**src/rtl/regfile_wb_arbiter_pkg.sv**
```systemverilog
// Shared types and constants for the register-file write-back path.
package regfile_pkg;

   localparam int DATA_W   = 32;
   localparam int ADDR_W   = 5;
   localparam int NUM_REGS = 2**ADDR_W;

   typedef struct packed {
      logic [ADDR_W-1:0] addr;
      logic [DATA_W-1:0] data;
   } wb_req_t;

   typedef enum logic {
      SRC_A = 1'b0,
      SRC_B = 1'b1
   } src_t;

   function automatic logic [NUM_REGS-1:0] reg_onehot(input logic [ADDR_W-1:0] addr);
      reg_onehot       = '0;
      reg_onehot[addr] = 1'b1;
   endfunction

endpackage

```
**src/rtl/regfile_wb_arbiter_fifo.sv**
```systemverilog
// Per-source write-back buffer: small circular FIFO of wb_req_t that also
// exports a one-hot bitmap of destination registers held in valid slots.
module wb_fifo
   import regfile_pkg::*;
#(
   parameter int DEPTH = 2
) (
   input  logic                clk,
   input  logic                reset,
   input  logic                push,
   input  wb_req_t             din,
   input  logic                pop,
   output wb_req_t             head,
   output logic                full,
   output logic                empty,
   output logic [NUM_REGS-1:0] occ
);

   localparam int PTR_W = (DEPTH > 1) ? $clog2(DEPTH) : 1;
   localparam logic [PTR_W:0] DEPTH_C = (PTR_W+1)'(DEPTH);

   wb_req_t          mem [DEPTH];
   logic [PTR_W-1:0] rd_ptr;
   logic [PTR_W-1:0] wr_ptr;
   logic [PTR_W:0]   cnt;
   logic [PTR_W-1:0] offs;

   always_ff @(posedge clk or negedge reset) begin
      if (!reset) begin
         rd_ptr <= '0;
         wr_ptr <= '0;
         cnt    <= '0;
      end else begin
         if (push) wr_ptr <= wr_ptr + PTR_W'(1);
         if (pop)  rd_ptr <= rd_ptr + PTR_W'(1);
         case ({push, pop})
            2'b10:   cnt <= cnt + (PTR_W+1)'(1);
            2'b01:   cnt <= cnt - (PTR_W+1)'(1);
            default: cnt <= cnt;
         endcase
      end
   end

   // Payload storage needs no reset; slot validity comes from the pointers.
   always_ff @(posedge clk) begin
      if (push) mem[wr_ptr] <= din;
   end

   assign head  = mem[rd_ptr];
   assign full  = (cnt == DEPTH_C);
   assign empty = (cnt == '0);

   // A slot is live when its distance from the read pointer is below the count.
   always_comb begin
      occ  = '0;
      offs = '0;
      for (int i = 0; i < DEPTH; i++) begin
         offs = PTR_W'(i) - rd_ptr;
         if ({1'b0, offs} < cnt) occ = occ | reg_onehot(mem[i].addr);
      end
   end

endmodule

```
**src/rtl/regfile_wb_arbiter.sv**
```systemverilog
// Write-back arbiter merging ALU (A) and load (B) results onto the regfile port.
// Optional REGFILE_WB_DROP_X0_EN: writes to register 0 are swallowed at issue.
module regfile_wb_arbiter
   import regfile_pkg::*;
#(
   parameter int DATA_W = regfile_pkg::DATA_W,
   parameter int ADDR_W = regfile_pkg::ADDR_W,
   parameter int DEPTH  = 2
) (
   input  logic                 clk,
   input  logic                 reset,
   input  logic                 a_valid,
   output logic                 a_ready,
   input  logic [ADDR_W-1:0]    a_addr,
   input  logic [DATA_W-1:0]    a_data,
   input  logic                 b_valid,
   output logic                 b_ready,
   input  logic [ADDR_W-1:0]    b_addr,
   input  logic [DATA_W-1:0]    b_data,
   output logic                 we,
   output logic [ADDR_W-1:0]    wa,
   output logic [DATA_W-1:0]    wd,
   output logic [2**ADDR_W-1:0] pend
);

   // Round-robin pointer
   //   state | meaning
   //   SRC_A | A wins the next cycle in which both buffers hold data
   //   SRC_B | B wins the next cycle in which both buffers hold data

   src_t                rr, rr_nxt;
   wb_req_t             a_din, b_din, a_head, b_head, sel;
   logic                a_full, a_empty, b_full, b_empty;
   logic                a_push, b_push, a_pop, b_pop;
   logic                issue_we;
   logic [NUM_REGS-1:0] a_occ, b_occ, pend_c;

   assign a_din   = {a_addr, a_data};
   assign b_din   = {b_addr, b_data};
   assign a_ready = !a_full;
   assign b_ready = !b_full;
   assign a_push  = a_valid && a_ready;
   assign b_push  = b_valid && b_ready;

   wb_fifo #(.DEPTH(DEPTH)) u_fifo_a (
      .clk   (clk),
      .reset (reset),
      .push  (a_push),
      .din   (a_din),
      .pop   (a_pop),
      .head  (a_head),
      .full  (a_full),
      .empty (a_empty),
      .occ   (a_occ)
   );

   wb_fifo #(.DEPTH(DEPTH)) u_fifo_b (
      .clk   (clk),
      .reset (reset),
      .push  (b_push),
      .din   (b_din),
      .pop   (b_pop),
      .head  (b_head),
      .full  (b_full),
      .empty (b_empty),
      .occ   (b_occ)
   );

   always_ff @(posedge clk or negedge reset) begin
      if (!reset) rr <= SRC_A;
      else        rr <= rr_nxt;
   end

   always_comb begin
      rr_nxt   = rr;
      a_pop    = 1'b0;
      b_pop    = 1'b0;
      sel      = a_head;
      issue_we = 1'b0;
      if (!a_empty && !b_empty) begin
         if (rr == SRC_A) a_pop = 1'b1;
         else             b_pop = 1'b1;
         rr_nxt = (rr == SRC_A) ? SRC_B : SRC_A;
      end else if (!a_empty) begin
         a_pop = 1'b1;
      end else if (!b_empty) begin
         b_pop = 1'b1;
      end
      if (b_pop) sel = b_head;
`ifdef REGFILE_WB_DROP_X0_EN
      issue_we = (a_pop || b_pop) && (sel.addr != '0);
`else
      issue_we = a_pop || b_pop;
`endif
   end

   always_ff @(posedge clk or negedge reset) begin
      if (!reset) begin
         we <= 1'b0;
         wa <= '0;
         wd <= '0;
      end else begin
         we <= issue_we;
         if (issue_we) begin
            wa <= sel.addr;
            wd <= sel.data;
         end
      end
   end

   always_comb begin
      pend_c = a_occ | b_occ;
      if (we) pend_c = pend_c | reg_onehot(wa);
`ifdef REGFILE_WB_DROP_X0_EN
      pend_c[0] = 1'b0;
`endif
   end

   assign pend = pend_c;

endmodule

```
**config.mk**
```make
export PLATFORM = asap7
export DESIGN_NAME = regfile_wb_arbiter
export DESIGN_NICKNAME = d
export VERILOG_FILES = /design/src/rtl/regfile_wb_arbiter_pkg.sv /design/src/rtl/regfile_wb_arbiter_fifo.sv /design/src/rtl/regfile_wb_arbiter.sv
export SDC_FILE = /design/constraint.sdc
export NUM_CORES = 1
export LEC_CHECK = 0
export BUFFER_PORTS_ARGS = -buffer_cell BUFx2_ASAP7_75t_R
export CORE_AREA = 1 1 16.6 18.4
export CORNER = TC
export CTS_BUF_LIST = BUFx4_ASAP7_75t_R
export DETAILED_ROUTE_END_ITERATION = 7
export DIE_AREA = 0 0 17.6 19.4
export PLACE_DENSITY = 0.77
export SLEW_MARGIN = 20
export SYNTH_ARGS = -nofsm -noshare
export SYNTH_HDL_FRONTEND = slang
export SYNTH_SLANG_ARGS = --single-unit
```
**constraint.sdc**
```tcl
# times in ps, capacitances in fF
create_clock -name clk -period 649 [get_ports clk]
set_input_delay 32.45 -clock clk [delete_from_list [all_inputs] [get_ports clk]]
set_output_delay 32.45 -clock clk [all_outputs]
set_load 10 [all_outputs]
```
# Word-level counts from Yosys, hierarchy flattened
# Memories as Yosys holds them, arrays and structs flattened.
# Index checks and enable logic that the tools add are counted.
[totals]
register_bits = 47
mem_bits_rw = 148
in_bits = 78
output_inout_bits = 72
wordCells = 94
memories = 2
[op_classes]
addsub = 12
order_cmp = 14
eq_ne = 6
n_mux = 29
bitwise = 4
n_reduce_logical = 17
[memory_table]
columns = ["name", "depth", "width", "read_ports", "rd_ports_with_merged_regs", "write_ports", "line", "source"]
rows = [
  ["u_fifo_a.mem", 2, 37, 3, 0, 1, "regfile_wb_arbiter_fifo.sv:22", "wb_req_t mem [DEPTH];"],
  ["u_fifo_b.mem", 2, 37, 3, 0, 1, "regfile_wb_arbiter_fifo.sv:22", ""],
]
[ops]
columns = ["operator", "n"]
rows = [
  ["$mux 32", 5],
  ["$or 32x32->32", 4],
  ["$mux 37", 1],
  ["$lt 5x6->1 const B", 5],
  ["$demux 1 s5", 5],
  ["$ge 5x1->1 const B", 5],
  ["$mux 1", 16],
  ["$eq 2x2->1 const B", 4],
  ["$logic_and 1x1->1", 8],
  ["$lt 1x2->1", 4],
  ["$pmux 2 s2", 2],
  ["$add 1x1->1 const B", 4],
  ["$add 2x1->2 const B", 2],
  ["$eq 2x1->1 const B", 2],
  ["$logic_not 1->1", 4],
  ["$logic_not 2->1", 2],
  ["$reduce_bool 2->1", 2],
  ["$sub 1x1->1 const A", 4],
  ["$sub 2x1->2 const B", 2],
  ["$logic_or 1x1->1", 1],
]

# Logic depth before layout (Yosys ltp)
# Gate-level depths: netlist of run 1.
[logic_depth]
depth_word = 10
ltp_mapped = 7
ltp_nobuf = 4

# Cells and area by module
# A second synthesis of run 1 with hierarchy kept.
[hier_totals]
cells_unflattened = 1077
hier_area_um2 = 147.433
[modules_own_cells]
columns = ["mod", "instances", "cells_per_inst", "area_each_um2", "seq_area_each_um2"]
rows = [
  ["wb_fifo (u_fifo_b)", 1, 410, 56.016, 23.095],
  ["wb_fifo (u_fifo_a)", 1, 410, 55.739, 23.095],
  ["regfile_wb_arbiter", 1, 257, 35.677, 14.784],
]

# Worst setup path before layout of run 1
# OpenSTA, ideal clock, no wires.
[synth_path]
kind = "register to output"
startpoint = "reg wa[3]"
endpoint = "out pend[9]"
arrival_ps = 271.7
required_ps = 616.6
path_slack_ps = 344.9
path_stages_with_launch = 6
path_buffers = 1
path_cell_list = "DFFASRHQNx1 BUFx2 INVx1 AND3x1 AND2x2 OR5x1"
[synth_via]
elab_chain_len = 6
word_cells_on_any_way = 7
classes_between = "2 x order compare; 3 x mux; 1 x bitwise; 1 x reduce/logical"
[synth_lines]
columns = ["element", "line", "source"]
rows = [
  ["from (decl)", "regfile_wb_arbiter.sv:21", "output logic [ADDR_W-1:0] wa,"],
  ["from (signal assigned)", "regfile_wb_arbiter.sv:105", "wa <= sel.addr;"],
  ["$lt 5x6->1 (not written as such) / $ge 5x1->1 (equally long branches)", "regfile_wb_arbiter_pkg.sv:20", "reg_onehot[addr] = 1'b1;"],
  ["$logic_and 1x1->1 (not written as such)", "regfile_wb_arbiter_pkg.sv:20", ""],
  ["$mux 1 (not written as such)", "regfile_wb_arbiter_pkg.sv:20", ""],
  ["$demux 1 s5 *", "regfile_wb_arbiter_pkg.sv:20", ""],
  ["$or 32x32->32 *", "regfile_wb_arbiter.sv:113", "if (we) pend_c = pend_c | reg_onehot(wa);"],
  ["$mux 32 *", "regfile_wb_arbiter.sv:113", ""],
  ["to (decl)", "regfile_wb_arbiter.sv:23", "output logic [2**ADDR_W-1:0] pend"],
]
# Every way passes the cells marked *; elsewhere a longest branch is shown, timed or not.

# Worst setup path in the final report of run 1
[layout_path]
startpoint = "reg u_fifo_a.rd_ptr"
endpoint = "out pend[27]"
[layout_via]
elab_chain_len = 8
word_cells_on_any_way = 10
classes_between = "2 x add/sub; 2 x order compare; 3 x mux; 3 x bitwise"
[layout_lines]
columns = ["element", "line", "source"]
rows = [
  ["from (decl)", "regfile_wb_arbiter_fifo.sv:23", "logic [PTR_W-1:0] rd_ptr;"],
  ["from (signal assigned)", "regfile_wb_arbiter_fifo.sv:35", "if (pop) rd_ptr <= rd_ptr + PTR_W'(1);"],
  ["$sub 1x1->1", "regfile_wb_arbiter_fifo.sv:58", "offs = PTR_W'(i) - rd_ptr;"],
  ["$lt 1x2->1", "regfile_wb_arbiter_fifo.sv:59", "if ({1'b0, offs} < cnt) occ = occ | reg_onehot(mem[i].addr);"],
  ["$mux 32", "regfile_wb_arbiter_fifo.sv:59", ""],
  ["$or 32x32->32", "regfile_wb_arbiter_fifo.sv:59", ""],
  ["$mux 32 *", "regfile_wb_arbiter_fifo.sv:59", ""],
  ["$or 32x32->32 *", "regfile_wb_arbiter.sv:112", "pend_c = a_occ | b_occ;"],
  ["$or 32x32->32", "regfile_wb_arbiter.sv:113", ""],
  ["$mux 32 *", "regfile_wb_arbiter.sv:113", ""],
]
# Marks and branches as above.

==> out/qor.tcl, run 1 <==
set qor(switching_share_pct) 45.9
set qor(startpoint_type) {flip-flop}
set qor(die_h_um) 19.4
set qor(cts-root-to-sink-buffers) 2
set qor(source_of_the_worst_register_to_register_timing_path) {u_fifo_a.cnt[0]}
set qor(maxCapViolations) 0
set qor(timing.reg2reg.worst_path_depth) 5
set qor(finalClockSkew_ps) 5.68
set qor(worst-slew-pin-transition_ps) 247
set qor(power.share.clock_pct) 7.7
set qor(setup_tns_ps) 0
set qor(synth_area_um2) 145
set qor(postSynth.asyncResetShare_pct) 24.1
set qor(timing.setup.critical_path_class) {flip-flop to primary output}
set qor(grt_first_pass_wirelength_um) 5230
set qor(route.vias.total) 11400
set qor(pin_count_of_the_biggest_net_entering_global_routing) 58
set qor(max_slew_violation_count) 0
set qor(power.density_cell_area_nw_per_um2) 14100
set qor(rsz0062_at_grt) {no}
set qor(clk_transition_reported_paths_ps) 30
set qor(global_route.usage.total_pct) 11.9
set qor(ys_warn_count) 1
set qor(cp_endpoint_kind) {primary output}
set qor(fp-row-count) 64
set qor(synth_area_per_cell_um2) 0.128
set qor(rr_endpoint) {u_fifo_a.mem[1][13]}
set qor(p_seq_share_pct) 36.3
set qor(wirelength_um) 3390
set qor(number_of_sinks_handled_by_clock_tree_synthesis) 195
set qor(cells_after_synthesis) 1131
set qor(post_synth_main_area_contributors) {DFFHQNx1_ASAP7_75t_R, DFFASRHQNx1_ASAP7_75t_R, AO21x1_ASAP7_75t_R}
set qor(report.final.hold_viol_count) 0
set qor(hold_path_class) {primary input to flip-flop}
set qor(highest_net_fanout_along_the_worst_path) 32
set qor(most_used_standard_cell_by_instance_count_after_synthesis) {AO21x1_ASAP7_75t_R}
set qor(die_width_um) 17.6
set qor(remaining_drc_errors) 0
set qor(worst_setup_slack_for_register_to_register_paths_ps) 256
set qor(ctsRootBufferMaster) {BUFx4_ASAP7_75t_R}
set qor(post-dp-hpwl_um) 2350
set qor(power.switching_mw) 1.10
set qor(n_fill_cell) 1478
set qor(synth_cell_types) 32
set qor(drtIter0Drc) 372
set qor(fin_nets) 1501
set qor(post_cts_resize_count) 0
set qor(synth.top_cells.by_count) {AO21x1_ASAP7_75t_R, NOR2x1_ASAP7_75t_R, DFFHQNx1_ASAP7_75t_R, INVx1_ASAP7_75t_R, AND3x1_ASAP7_75t_R}
set qor(post-route-min-period_ps) 493
set qor(cts.htree.levels) 4
set qor(crit_required_ps) 617
set qor(yosysTopAreaCell) {DFFHQNx1_ASAP7_75t_R}
set qor(launching_element_of_the_worst_setup_path) {u_fifo_a.rd_ptr}
set qor(setup_viol) 0
set qor(multi_input_area_um2) 72.7
set qor(areaGrowthSynthToFinish_pct) 17.4
set qor(total_power_mw) 2.40
set qor(ff_latch_area_um2) 61.0
set qor(ys_seq_area_share_pct) 42.0
set qor(first_global_vias) 10500
set qor(synthDominantCellAreaShare_pct) 29.7
set qor(maxSlewHeadroom_pct) 22.9
set qor(drt_pass1_iterations) 4
set qor(ant_nets) 0
set qor(finalCritPeriodShare_pct) 75.9
set qor(finalWeightedCongestion) 0.588
set qor(crit_path_end) {pend[27]}
set qor(tritoncts) {done}
set qor(clk_latency_ps) 78
set qor(comb_power_share_pct) 56.0
set qor(initial_utilization_pct) 54.0
set qor(core_region_area_um2) 269
set qor(status) {complete, no violations}
set qor(grt.overflow.total) 0
set qor(cp.arrival_ps) 460
set qor(num_io_pins) 150
set qor(worst_ir_drop_vdd_mv) 5.72
set qor(internal-power_mw) 1.30
set qor(insertedDiodeCount) 0
set qor(viasPerCell) 7.31
set qor(dominantRegCellSynth) {DFFHQNx1_ASAP7_75t_R}
set qor(die_area_um2) 341
set qor(ys_seq_elements) 195
set qor(cts-buffers-inserted) 17
set qor(final_layout_size_suffix_gt1_share_pct) 33.1
set qor(power.leakage_nw) 133
set qor(portBuffers) 149
set qor(detail_route.wl_per_cell_um) 2.17
set qor(fmax_mhz) 2030
## power groups by stage
stage / logic (mW) / clock network [mW] / registers, mW
finish: 1.34 / 0.184 / 0.869
global route: 1.39 / 0.195 / 0.881
CTS: 1.33 / 0.185 / 0.868
detailed placement: 1.31 / 0 / 0.883
global placement: 1.30 / 0 / 0.881
floorplan: 1.21 / 0 / 0.816
## worst min path at each step
stage	cells past startpoint	slack, ps	endpoint	start
finish	4	6	u_fifo_b.mem[1][15]	b_data[15]
global route	4	0.9	u_fifo_a.mem[1][12]	a_data[12]
CTS	4	2	u_fifo_a.mem[1][13]	a_data[13]
detailed placement	2	59	u_fifo_b.mem[0][12]	b_data[12]
global placement	2	59	u_fifo_a.mem[0][12]	a_data[12]
floorplan	0	11	rr	reset
## logic make-up (layout without fill, tap and decap cells)
group                  count (synthesis)  count (layout)  synth area share [%]
AO/OA/AOI/OAI                        300             300                  21.9
XOR/XNOR                               9               9                  1.01
buffers and inverters                189             448                  7.94
flip-flops                           195             195                  42.0
other                                  1              47                0.0301
AND/OR/NAND/NOR                      437             437                  27.2
## layout by cell type, fill, tap and decap left out, types with 30 or more instances in the layout
cell	synthesis	final
AND2x2_ASAP7_75t_R	43	43
AND3x1_ASAP7_75t_R	93	93
AO21x1_ASAP7_75t_R	161	161
AO221x1_ASAP7_75t_R	33	33
BUFx2_ASAP7_75t_R	52	299
DFFASRHQNx1_ASAP7_75t_R	47	47
DFFHQNx1_ASAP7_75t_R	148	148
INVx1_ASAP7_75t_R	102	103
NAND2x1_ASAP7_75t_R	49	49
NOR2x1_ASAP7_75t_R	159	159
OA211x2_ASAP7_75t_R	45	45
OAI21x1_ASAP7_75t_R	30	30
TIEHIx1_ASAP7_75t_R	1	47
## metrics by stage
step           setup WS (ps)  hold WS (ps)  utilization (%)  cells  instance area [um2]
2_1_floorplan            345          11.3                -   1177                  147
3_3_place_gp             251          58.6             57.9   1378                  156
3_5_place_dp             251          58.9             58.0   1380                  156
4_1_cts                  161          1.98             63.2   1562                  170
5_1_grt                  144         0.937             63.4   1564                  171
6_report                 156          6.09             63.4   1564                  171
## layout make-up
type                    count  area share, %
inverters                 107           2.80
multi-input cells         746           42.6
tie cells                  47           1.21
clock inverters            10          0.436
clock buffers              22           1.32
repair buffers            309           13.7
well taps                 128           2.19
flip-flops and latches    195           35.8
## routing by layer
layer | track usage [%] | routed length, um
M2 | 24.5 | 1080
M3 | 25.0 | 1720
M4 | 4.25 | 433
M5 | 3.97 | 154
M6 | 0 | 0
M7 | 0 | 0
## critical path: stages, from the launching register on
cell and delay (ps):
DFFASRHQNx1_ASAP7_75t_R 128, AO21x1_ASAP7_75t_R 125, AND3x1_ASAP7_75t_R 53, OR5x1_ASAP7_75t_R 22
BUFx2_ASAP7_75t_R 38
## flip-flops by register name (all words and copies together) (netlist names)
register and count:
u_fifo_b.wr_ptr 1, rr 1, u_fifo_a.rd_ptr 1, u_fifo_b.cnt 2
u_fifo_b.mem 74, wa 5, u_fifo_b.rd_ptr 1, u_fifo_a.mem 74
we 1, wd 32, u_fifo_a.wr_ptr 1, u_fifo_a.cnt 2
## timing repair
item | 4_1_cts | 5_1_grt
setup buffers | 0 | 0
setup endpoints to repair | 0 | 0
endpoints found under the hold margin | 190 | 0
hold buffers | 150 | 0
(Power assumes the default switching activity.)
==> run 2, diff against run 1 <==
- CORE_AREA: 1 1 16.6 18.4 -> 1 1 16.8 18.6
- DIE_AREA: 0 0 17.6 19.4 -> 0 0 17.8 19.6
- PLACE_DENSITY: 0.77 -> 0.79
- clock period: 649 -> 420 ps (I/O delays scaled with it)
==> run 2 against run 1 <==
  * Worst hold slack improved by 4.0 ps
  * Clock-buffer cell count down 1
  * Critical path depth up 2
  * Sequential power rose by 54%
  * Die area up 2.2%
  * Final cell count is 11% higher
  * Sequential share of layout area down 2.5 points
  * Global-route usage up 0.67 points
  * Final area grew 7.7%
  * Utilization grew 3.9 points
  * First-iteration DRC count down 7.3%
  * Critical path type unchanged
  * Largest cell class unchanged
==> out/qor.tcl, run 2 (same netlist as run 1, synthesis figures left out) <==
set qor(power.leakage_nw) 147 ;# +10%
set qor(first_global_vias) 11500 ;# +10%
set qor(power.density_cell_area_nw_per_um2) 21200 ;# +50%
set qor(final_cell_mix) {BUFx2_ASAP7_75t_R, AO21x1_ASAP7_75t_R, NOR2x1_ASAP7_75t_R}
set qor(worst_ir_drop_vdd_mv) 7.95 ;# +39%
set qor(die_width_um) 17.8 ;# +1.1%
set qor(die_area_um2) 349 ;# +2.2%
set qor(rsz0062_at_grt) {no}
set qor(areaGrowthSynthToFinish_pct) 26.4
set qor(initial_utilization_pct) 53.3 ;# -0.74 points
set qor(ctsRootBufferMaster) {BUFx4_ASAP7_75t_R}
set qor(ant_nets) 0 ;# unchanged
set qor(setup_tns_ps) 0 ;# unchanged
set qor(worst-slew-pin-transition_ps) 133 ;# -114 ps
set qor(tritoncts) {done}
set qor(grt_first_pass_wirelength_um) 5690 ;# +8.8%
set qor(fin_nets) 1673 ;# +11%
set qor(grt.overflow.total) 0 ;# unchanged
set qor(status) {complete, no violations}
set qor(cp.arrival_ps) 380 ;# -80 ps
set qor(fmax_mhz) 2490
set qor(cp_endpoint_kind) {primary output}
set qor(total_power_mw) 3.88 ;# +62%
set qor(route.vias.total) 12200 ;# +7.0%
set qor(cts-root-to-sink-buffers) 2 ;# unchanged
set qor(timing.setup.critical_path_class) {flip-flop to primary output}
set qor(source_of_the_worst_register_to_register_timing_path) {u_fifo_b.cnt[0]}
set qor(maxCapViolations) 0 ;# unchanged
set qor(holdWs_ps) 10.1 ;# +3.99 ps
set qor(detail_route.wl_per_cell_um) 2.12 ;# -2.1%
set qor(insertedDiodeCount) 0 ;# unchanged
set qor(number_of_sinks_handled_by_clock_tree_synthesis) 195 ;# unchanged
set qor(report.final.hold_viol_count) 0 ;# unchanged
set qor(global_route.usage.total_pct) 12.5 ;# +0.67 points
set qor(core_region_area_um2) 272 ;# +1.4%
set qor(die_h_um) 19.6 ;# +1.0%
set qor(reg_top3) {u_fifo_a.mem: 74 flops, u_fifo_b.mem: 74 flops, wd: 32 flops}
set qor(drtIter0Drc) 345 ;# -7.3%
set qor(clk_latency_ps) 79 ;# about the same
set qor(pin_count_of_the_biggest_net_entering_global_routing) 48 ;# -17%
set qor(ff_latch_area_um2) 61.0 ;# unchanged
set qor(finalWeightedCongestion) 0.601 ;# +2.2%
set qor(drt_pass1_iterations) 4 ;# unchanged
set qor(portBuffers) 149 ;# unchanged
set qor(finalCritPeriodShare_pct) 95.5
set qor(fp-row-count) 64 ;# unchanged
set qor(crit_required_ps) 399 ;# -218 ps
set qor(max_slew_violation_count) 0 ;# unchanged
set qor(source_of_the_worst_hold_timing_path) {a_data[7]}
set qor(multi_input_area_um2) 72.7 ;# unchanged
set qor(clk_transition_reported_paths_ps) 30 ;# about the same
set qor(launching_element_of_the_worst_setup_path) {u_fifo_b.cnt[0]}
set qor(hold_path_class) {primary input to flip-flop}
set qor(wirelength_um) 3680 ;# +8.7%
set qor(setup_viol) 0 ;# unchanged
set qor(n_fill_cell) 1295 ;# -12%
set qor(post-dp-hpwl_um) 2400 ;# +2.0%
set qor(highest_net_fanout_along_the_worst_path) 32 ;# unchanged
set qor(most_common_cell_after_layout_fill_and_taps_aside) {BUFx2_ASAP7_75t_R}
set qor(startpoint_type) {flip-flop}
set qor(final_layout_size_suffix_gt1_share_pct) 40.4 ;# +7.2 points
set qor(post-route-min-period_ps) 401
set qor(finalClockSkew_ps) 6.28 ;# +0.601 ps
set qor(num_io_pins) 150 ;# unchanged
set qor(cts.htree.levels) 4 ;# unchanged
set qor(viasPerCell) 7.04 ;# -3.6%
set qor(remaining_drc_errors) 0 ;# unchanged
set qor(maxSlewHeadroom_pct) 58.4 ;# +36 points
set qor(cts-buffers-inserted) 17 ;# unchanged
run 2: path summary, 6_finish.rpt:
check	slack, ps	to	cells past startpoint
worst max-delay path	19	pend[23]	6
worst max register to register	90	u_fifo_b.mem[1][20]	6
min in group asynchronous	13	wd[26]	6
worst min-delay path	10	u_fifo_a.mem[0][7]	6
max in group asynchronous	315	wd[6]	8
worst min register to register	67	u_fifo_a.mem[0][7]	2
run 2: final cells by class:
class,instances,share of cell area (%)
Timing Repair Buffer,481,19.8
Tap cell,128,2.03
Sequential cell,195,33.2
Tie cell,47,1.12
Clock buffer,21,1.17
Multi-Input combinational cell,746,39.6
Inverter,107,2.60
Clock inverter,11,0.445
run 2: what timing repair did:
| item | 4_1_cts | 5_1_grt |
|---|---|---|
| endpoints found under the setup margin | 0 | 17 |
| hold endpoints to repair | 200 | 59 |
| gates resized for setup | 0 | 0 |
| hold buffers | 285 | 18 |
| setup buffers | 0 | 9 |
run 2: power by group:
| part | internal (mW) | switching (mW) | leakage, nW | total (mW) |
|---|---|---|---|---|
| clock network | 0.0993 | 0.185 | 3.38 | 0.284 |
| registers | 1.06 | 0.281 | 42.2 | 1.34 |
| logic | 0.968 | 1.30 | 101 | 2.26 |
| total | 2.12 | 1.76 | 147 | 3.88 |
run 2: through the flow:
step           cells  cell area (um2)  setup WS (ps)  util (%)
3_3_place_gp    1390              157            102      57.7
3_5_place_dp    1390              157            101      57.7
6_report        1736              184           18.7      67.4
5_1_grt         1736              184           8.25      67.4
4_1_cts         1707              181           10.7      66.4
2_1_floorplan   1177              147            127         -
run 2: layer usage:
layer,share of wire [%],vias up,global-route usage (%),wire [um]
M1,-,4774,-,-
M2,31,6425,24.8,1130
M3,53,900,27.6,1960
M4,12,131,4.48,452
M5,3.9,0,3.86,143
M6,0,0,0,0
M7,0,-,0,0
run 2: critical path, stage by stage, from the launching register on:
cell and delay (ps):
DFFASRHQNx1_ASAP7_75t_R 86, INVx2_ASAP7_75t_R 26, AO21x1_ASAP7_75t_R 27, BUFx3_ASAP7_75t_R 43, AO32x1_ASAP7_75t_R 39, OR4x1_ASAP7_75t_R 39
BUFx2_ASAP7_75t_R 37
==> run 3, diff against run 2 <==
- CELL_PAD_IN_SITES_DETAIL_PLACEMENT: unset -> 1
- CELL_PAD_IN_SITES_GLOBAL_PLACEMENT: unset -> 1
- CORE_AREA: 1 1 16.8 18.6 -> 1 1 18.7 20.6
- DIE_AREA: 0 0 17.8 19.6 -> 0 0 19.7 21.6
- PLACE_DENSITY: 0.79 -> unset
- PLACE_DENSITY_LB_ADDON: unset -> 0.1
==> run 3 against run 2 <==
  * Clock power rose by 8.5%
  * Clock-buffer cell count down 4
  * Global-route usage is 0.71 points lower
  * Sequential cell count is the same
  * Worst hold slack worse by 3.4 ps
  * Critical path depth shrank 1
  * Die area grew 22%
  * Via count increased by 0.13%
  * Power increased by 1.3%
  * Final area increased by 0.77%
  * Register-to-register slack improved by 12 ps
  * Utilization is 13 points lower
==> out/qor.tcl, run 3 (same netlist as run 1, synthesis figures left out) <==
set qor(status) {complete, no violations}
set qor(remaining_drc_errors) 0 ;# unchanged
set qor(cp.arrival_ps) 390 ;# +10 ps
set qor(wirelength_um) 4170 ;# +13%
set qor(post-dp-hpwl_um) 2770 ;# +15%
set qor(comb_power_share_pct) 58.6 ;# +0.3 points
set qor(maxSlewHeadroom_pct) 57.6 ;# -0.83 points
set qor(finalWeightedCongestion) 0.581 ;# -3.2%
set qor(p_seq_share_pct) 33.6 ;# -0.8 points
set qor(insertedDiodeCount) 0 ;# unchanged
set qor(fin_nets) 1676 ;# +0.18%
set qor(maxCapViolations) 0 ;# unchanged
set qor(power.switching_mw) 1.81 ;# +3.0%
set qor(holdWs_ps) 6.70 ;# -3.39 ps
set qor(viasPerCell) 6.98 ;# -0.95%
set qor(crit_required_ps) 399 ;# about the same
set qor(fmax_mhz) 2430 ;# -2.4%
set qor(areaGrowthSynthToFinish_pct) 27.4
set qor(power.density_cell_area_nw_per_um2) 21300 ;# +0.53%
set qor(multi_input_area_um2) 72.7 ;# unchanged
set qor(max_slew_violation_count) 0 ;# unchanged
set qor(ant_nets) 0 ;# unchanged
set qor(cts-buffers-inserted) 17 ;# unchanged
set qor(n_fill_cell) 2588 ;# +100%
set qor(clk_transition_reported_paths_ps) 34 ;# +4 ps
set qor(post-route-min-period_ps) 411 ;# +9.67 ps
set qor(worst_ir_drop_vdd_mv) 4.71 ;# -41%
set qor(worst_setup_slack_for_register_to_register_paths_ps) 102 ;# +12 ps
set qor(post_cts_resize_count) 0 ;# unchanged
set qor(cts.htree.levels) 4 ;# unchanged
set qor(ctsRootBufferMaster) {BUFx4_ASAP7_75t_R}
set qor(hold_path_class) {primary input to flip-flop}
set qor(final_layout_size_suffix_gt1_share_pct) 40.5 ;# +0.11 points
set qor(first_global_vias) 11800 ;# +2.1%
set qor(core_region_area_um2) 343 ;# +26%
set qor(pin_count_of_the_biggest_net_entering_global_routing) 44 ;# -8.3%
set qor(finalClockSkew_ps) 7.41 ;# +1.12 ps
set qor(power.leakage_nw) 146 ;# -0.11%
set qor(die_width_um) 19.7 ;# +11%
set qor(startpoint_type) {flip-flop}
set qor(global_route.usage.total_pct) 11.8 ;# -0.71 points
set qor(detail_route.wl_per_cell_um) 2.38 ;# +12%
set qor(route.vias.total) 12200 ;# +0.13%
set qor(die_area_um2) 426 ;# +22%
set qor(setup_tns_ps) 0 ;# unchanged
set qor(drt_pass1_iterations) 4 ;# unchanged
set qor(num_io_pins) 150 ;# unchanged
set qor(portBuffers) 149 ;# unchanged
set qor(power.share.clock_pct) 7.8 ;# +0.5 points
set qor(grt.overflow.total) 0 ;# unchanged
set qor(highest_net_fanout_along_the_worst_path) 32 ;# unchanged
set qor(initial_utilization_pct) 42.3 ;# -11 points
set qor(worst-slew-pin-transition_ps) 136 ;# +2.65 ps
set qor(finalCritPeriodShare_pct) 97.8 ;# +2.3 points
set qor(timing.setup.critical_path_class) {flip-flop to primary output}
set qor(wl_m4_um) 335 ;# -26%
set qor(reg_top3) {u_fifo_a.mem: 74 flops, u_fifo_b.mem: 74 flops, wd: 32 flops}
set qor(rsz0062_at_grt) {no}
set qor(ff_latch_area_um2) 61.0 ;# unchanged
set qor(cts-root-to-sink-buffers) 2 ;# unchanged
set qor(number_of_sinks_handled_by_clock_tree_synthesis) 195 ;# unchanged
set qor(grt_first_pass_wirelength_um) 6310 ;# +11%
set qor(clk_latency_ps) 81 ;# +2 ps
set qor(most_common_cell_after_layout_fill_and_taps_aside) {BUFx2_ASAP7_75t_R}
set qor(top_layer) {M5}
set qor(cp_endpoint_kind) {primary output}
set qor(detailroute.wirelength.m3_um) 2290 ;# +17%
set qor(tritoncts) {done}
set qor(final_cell_mix) {BUFx2_ASAP7_75t_R, AO21x1_ASAP7_75t_R, NOR2x1_ASAP7_75t_R}
set qor(drtIter0Drc) 319 ;# -7.5%
set qor(die_h_um) 21.6 ;# +10%
set qor(report.final.hold_viol_count) 0 ;# unchanged
set qor(setup_viol) 0 ;# unchanged
set qor(wl_m2_um) 1420 ;# +26%
set qor(switching_share_pct) 46.1 ;# +0.77 points
set qor(internal-power_mw) 2.12 ;# -0.12%
set qor(fp-row-count) 72 ;# +13%
==> run 3: changes by cell type in the layout (fill, tap and decap cells not counted), moves of 2 or more <==
| cell | before | now |
|---|---|---|
| BUFx4_ASAP7_75t_R | 21 | 17 |
| INVx4_ASAP7_75t_R | 5 | 1 |
| CKINVDCx5p33_ASAP7_75t_R | 0 | 3 |
| INVx6_ASAP7_75t_R | 0 | 2 |
| CKINVDCx8_ASAP7_75t_R | 0 | 2 |
| BUFx3_ASAP7_75t_R | 18 | 27 |
| INVx5_ASAP7_75t_R | 0 | 3 |
| BUFx6f_ASAP7_75t_R | 9 | 6 |
==> run 3: timing repair <==
| item | CTS | global route |
|---|---|---|
| endpoints found under the hold margin | 176 | 11 |
| endpoints found under the setup margin | 0 | 26 |
| setup buffers | 0 | 8 |
| hold buffers | 290 | 12 |
==> run 3: critical path: stages, from the launching register on <==
cell and delay, ps:
DFFASRHQNx1_ASAP7_75t_R 106, AO21x1_ASAP7_75t_R 37, BUFx3_ASAP7_75t_R 38, AND4x1_ASAP7_75t_R 36
OR4x1_ASAP7_75t_R 40, BUFx2_ASAP7_75t_R 38
==> run 3: routing by layer <==
layer	track usage, %	up-vias
M7	0	-
M6	0	0
M5	2.73	0
M4	3.28	136
M3	27.9	654
M2	23.0	6674
M1	-	4782
==> run 3: power groups by stage <==
| stage | Sequential (mW) | Combinational, mW | Clock (mW) |
|---|---|---|---|
| global placement | 1.35 | 2.09 | 0 |
| detailed placement | 1.35 | 2.10 | 0 |
| finish | 1.32 | 2.30 | 0.308 |
| global route | 1.34 | 2.39 | 0.326 |
| floorplan | 1.26 | 1.87 | 0 |
| CTS | 1.33 | 2.26 | 0.313 |
==> run 3: final cells by class <==
type / instances / share of cell area [%]
Timing Repair Buffer: 484 / 19.5
Inverter: 107 / 2.58
Clock buffer: 17 / 0.938
Clock inverter: 15 / 1.34
Multi-Input combinational cell: 746 / 39.3
Tie cell: 47 / 1.11
Sequential cell: 195 / 33.0
Tap cell: 144 / 2.27
==> run 3: through the flow <==
| stage | utilization (%) | instances | cell area (um2) | setup slack, ps | power [mW] |
|---|---|---|---|---|---|
| detailed placement | 46.0 | 1413 | 158 | 98.1 | 3.45 |
| global placement | 46.0 | 1413 | 158 | 100 | 3.44 |
| CTS | 53.4 | 1735 | 183 | 4.61 | 3.90 |
| finish | 53.9 | 1755 | 185 | 9.04 | 3.93 |
| floorplan | - | 1177 | 147 | 127 | 3.13 |
| global route | 53.9 | 1755 | 185 | 0.417 | 4.06 |
==> run 3: worst paths after layout <==
check,endpoint,cells after the start,start
hold / removal,u_fifo_b.mem[1][10],5,b_data[10]
min in group asynchronous,wd[7],5,reset
setup reg to reg,wd[23],7,u_fifo_b.cnt[1]
hold reg to reg,u_fifo_a.mem[0][7],2,u_fifo_a.mem[0][7]
max in group asynchronous,wd[0],5,reset
setup / recovery,pend[28],5,u_fifo_a.rd_ptr
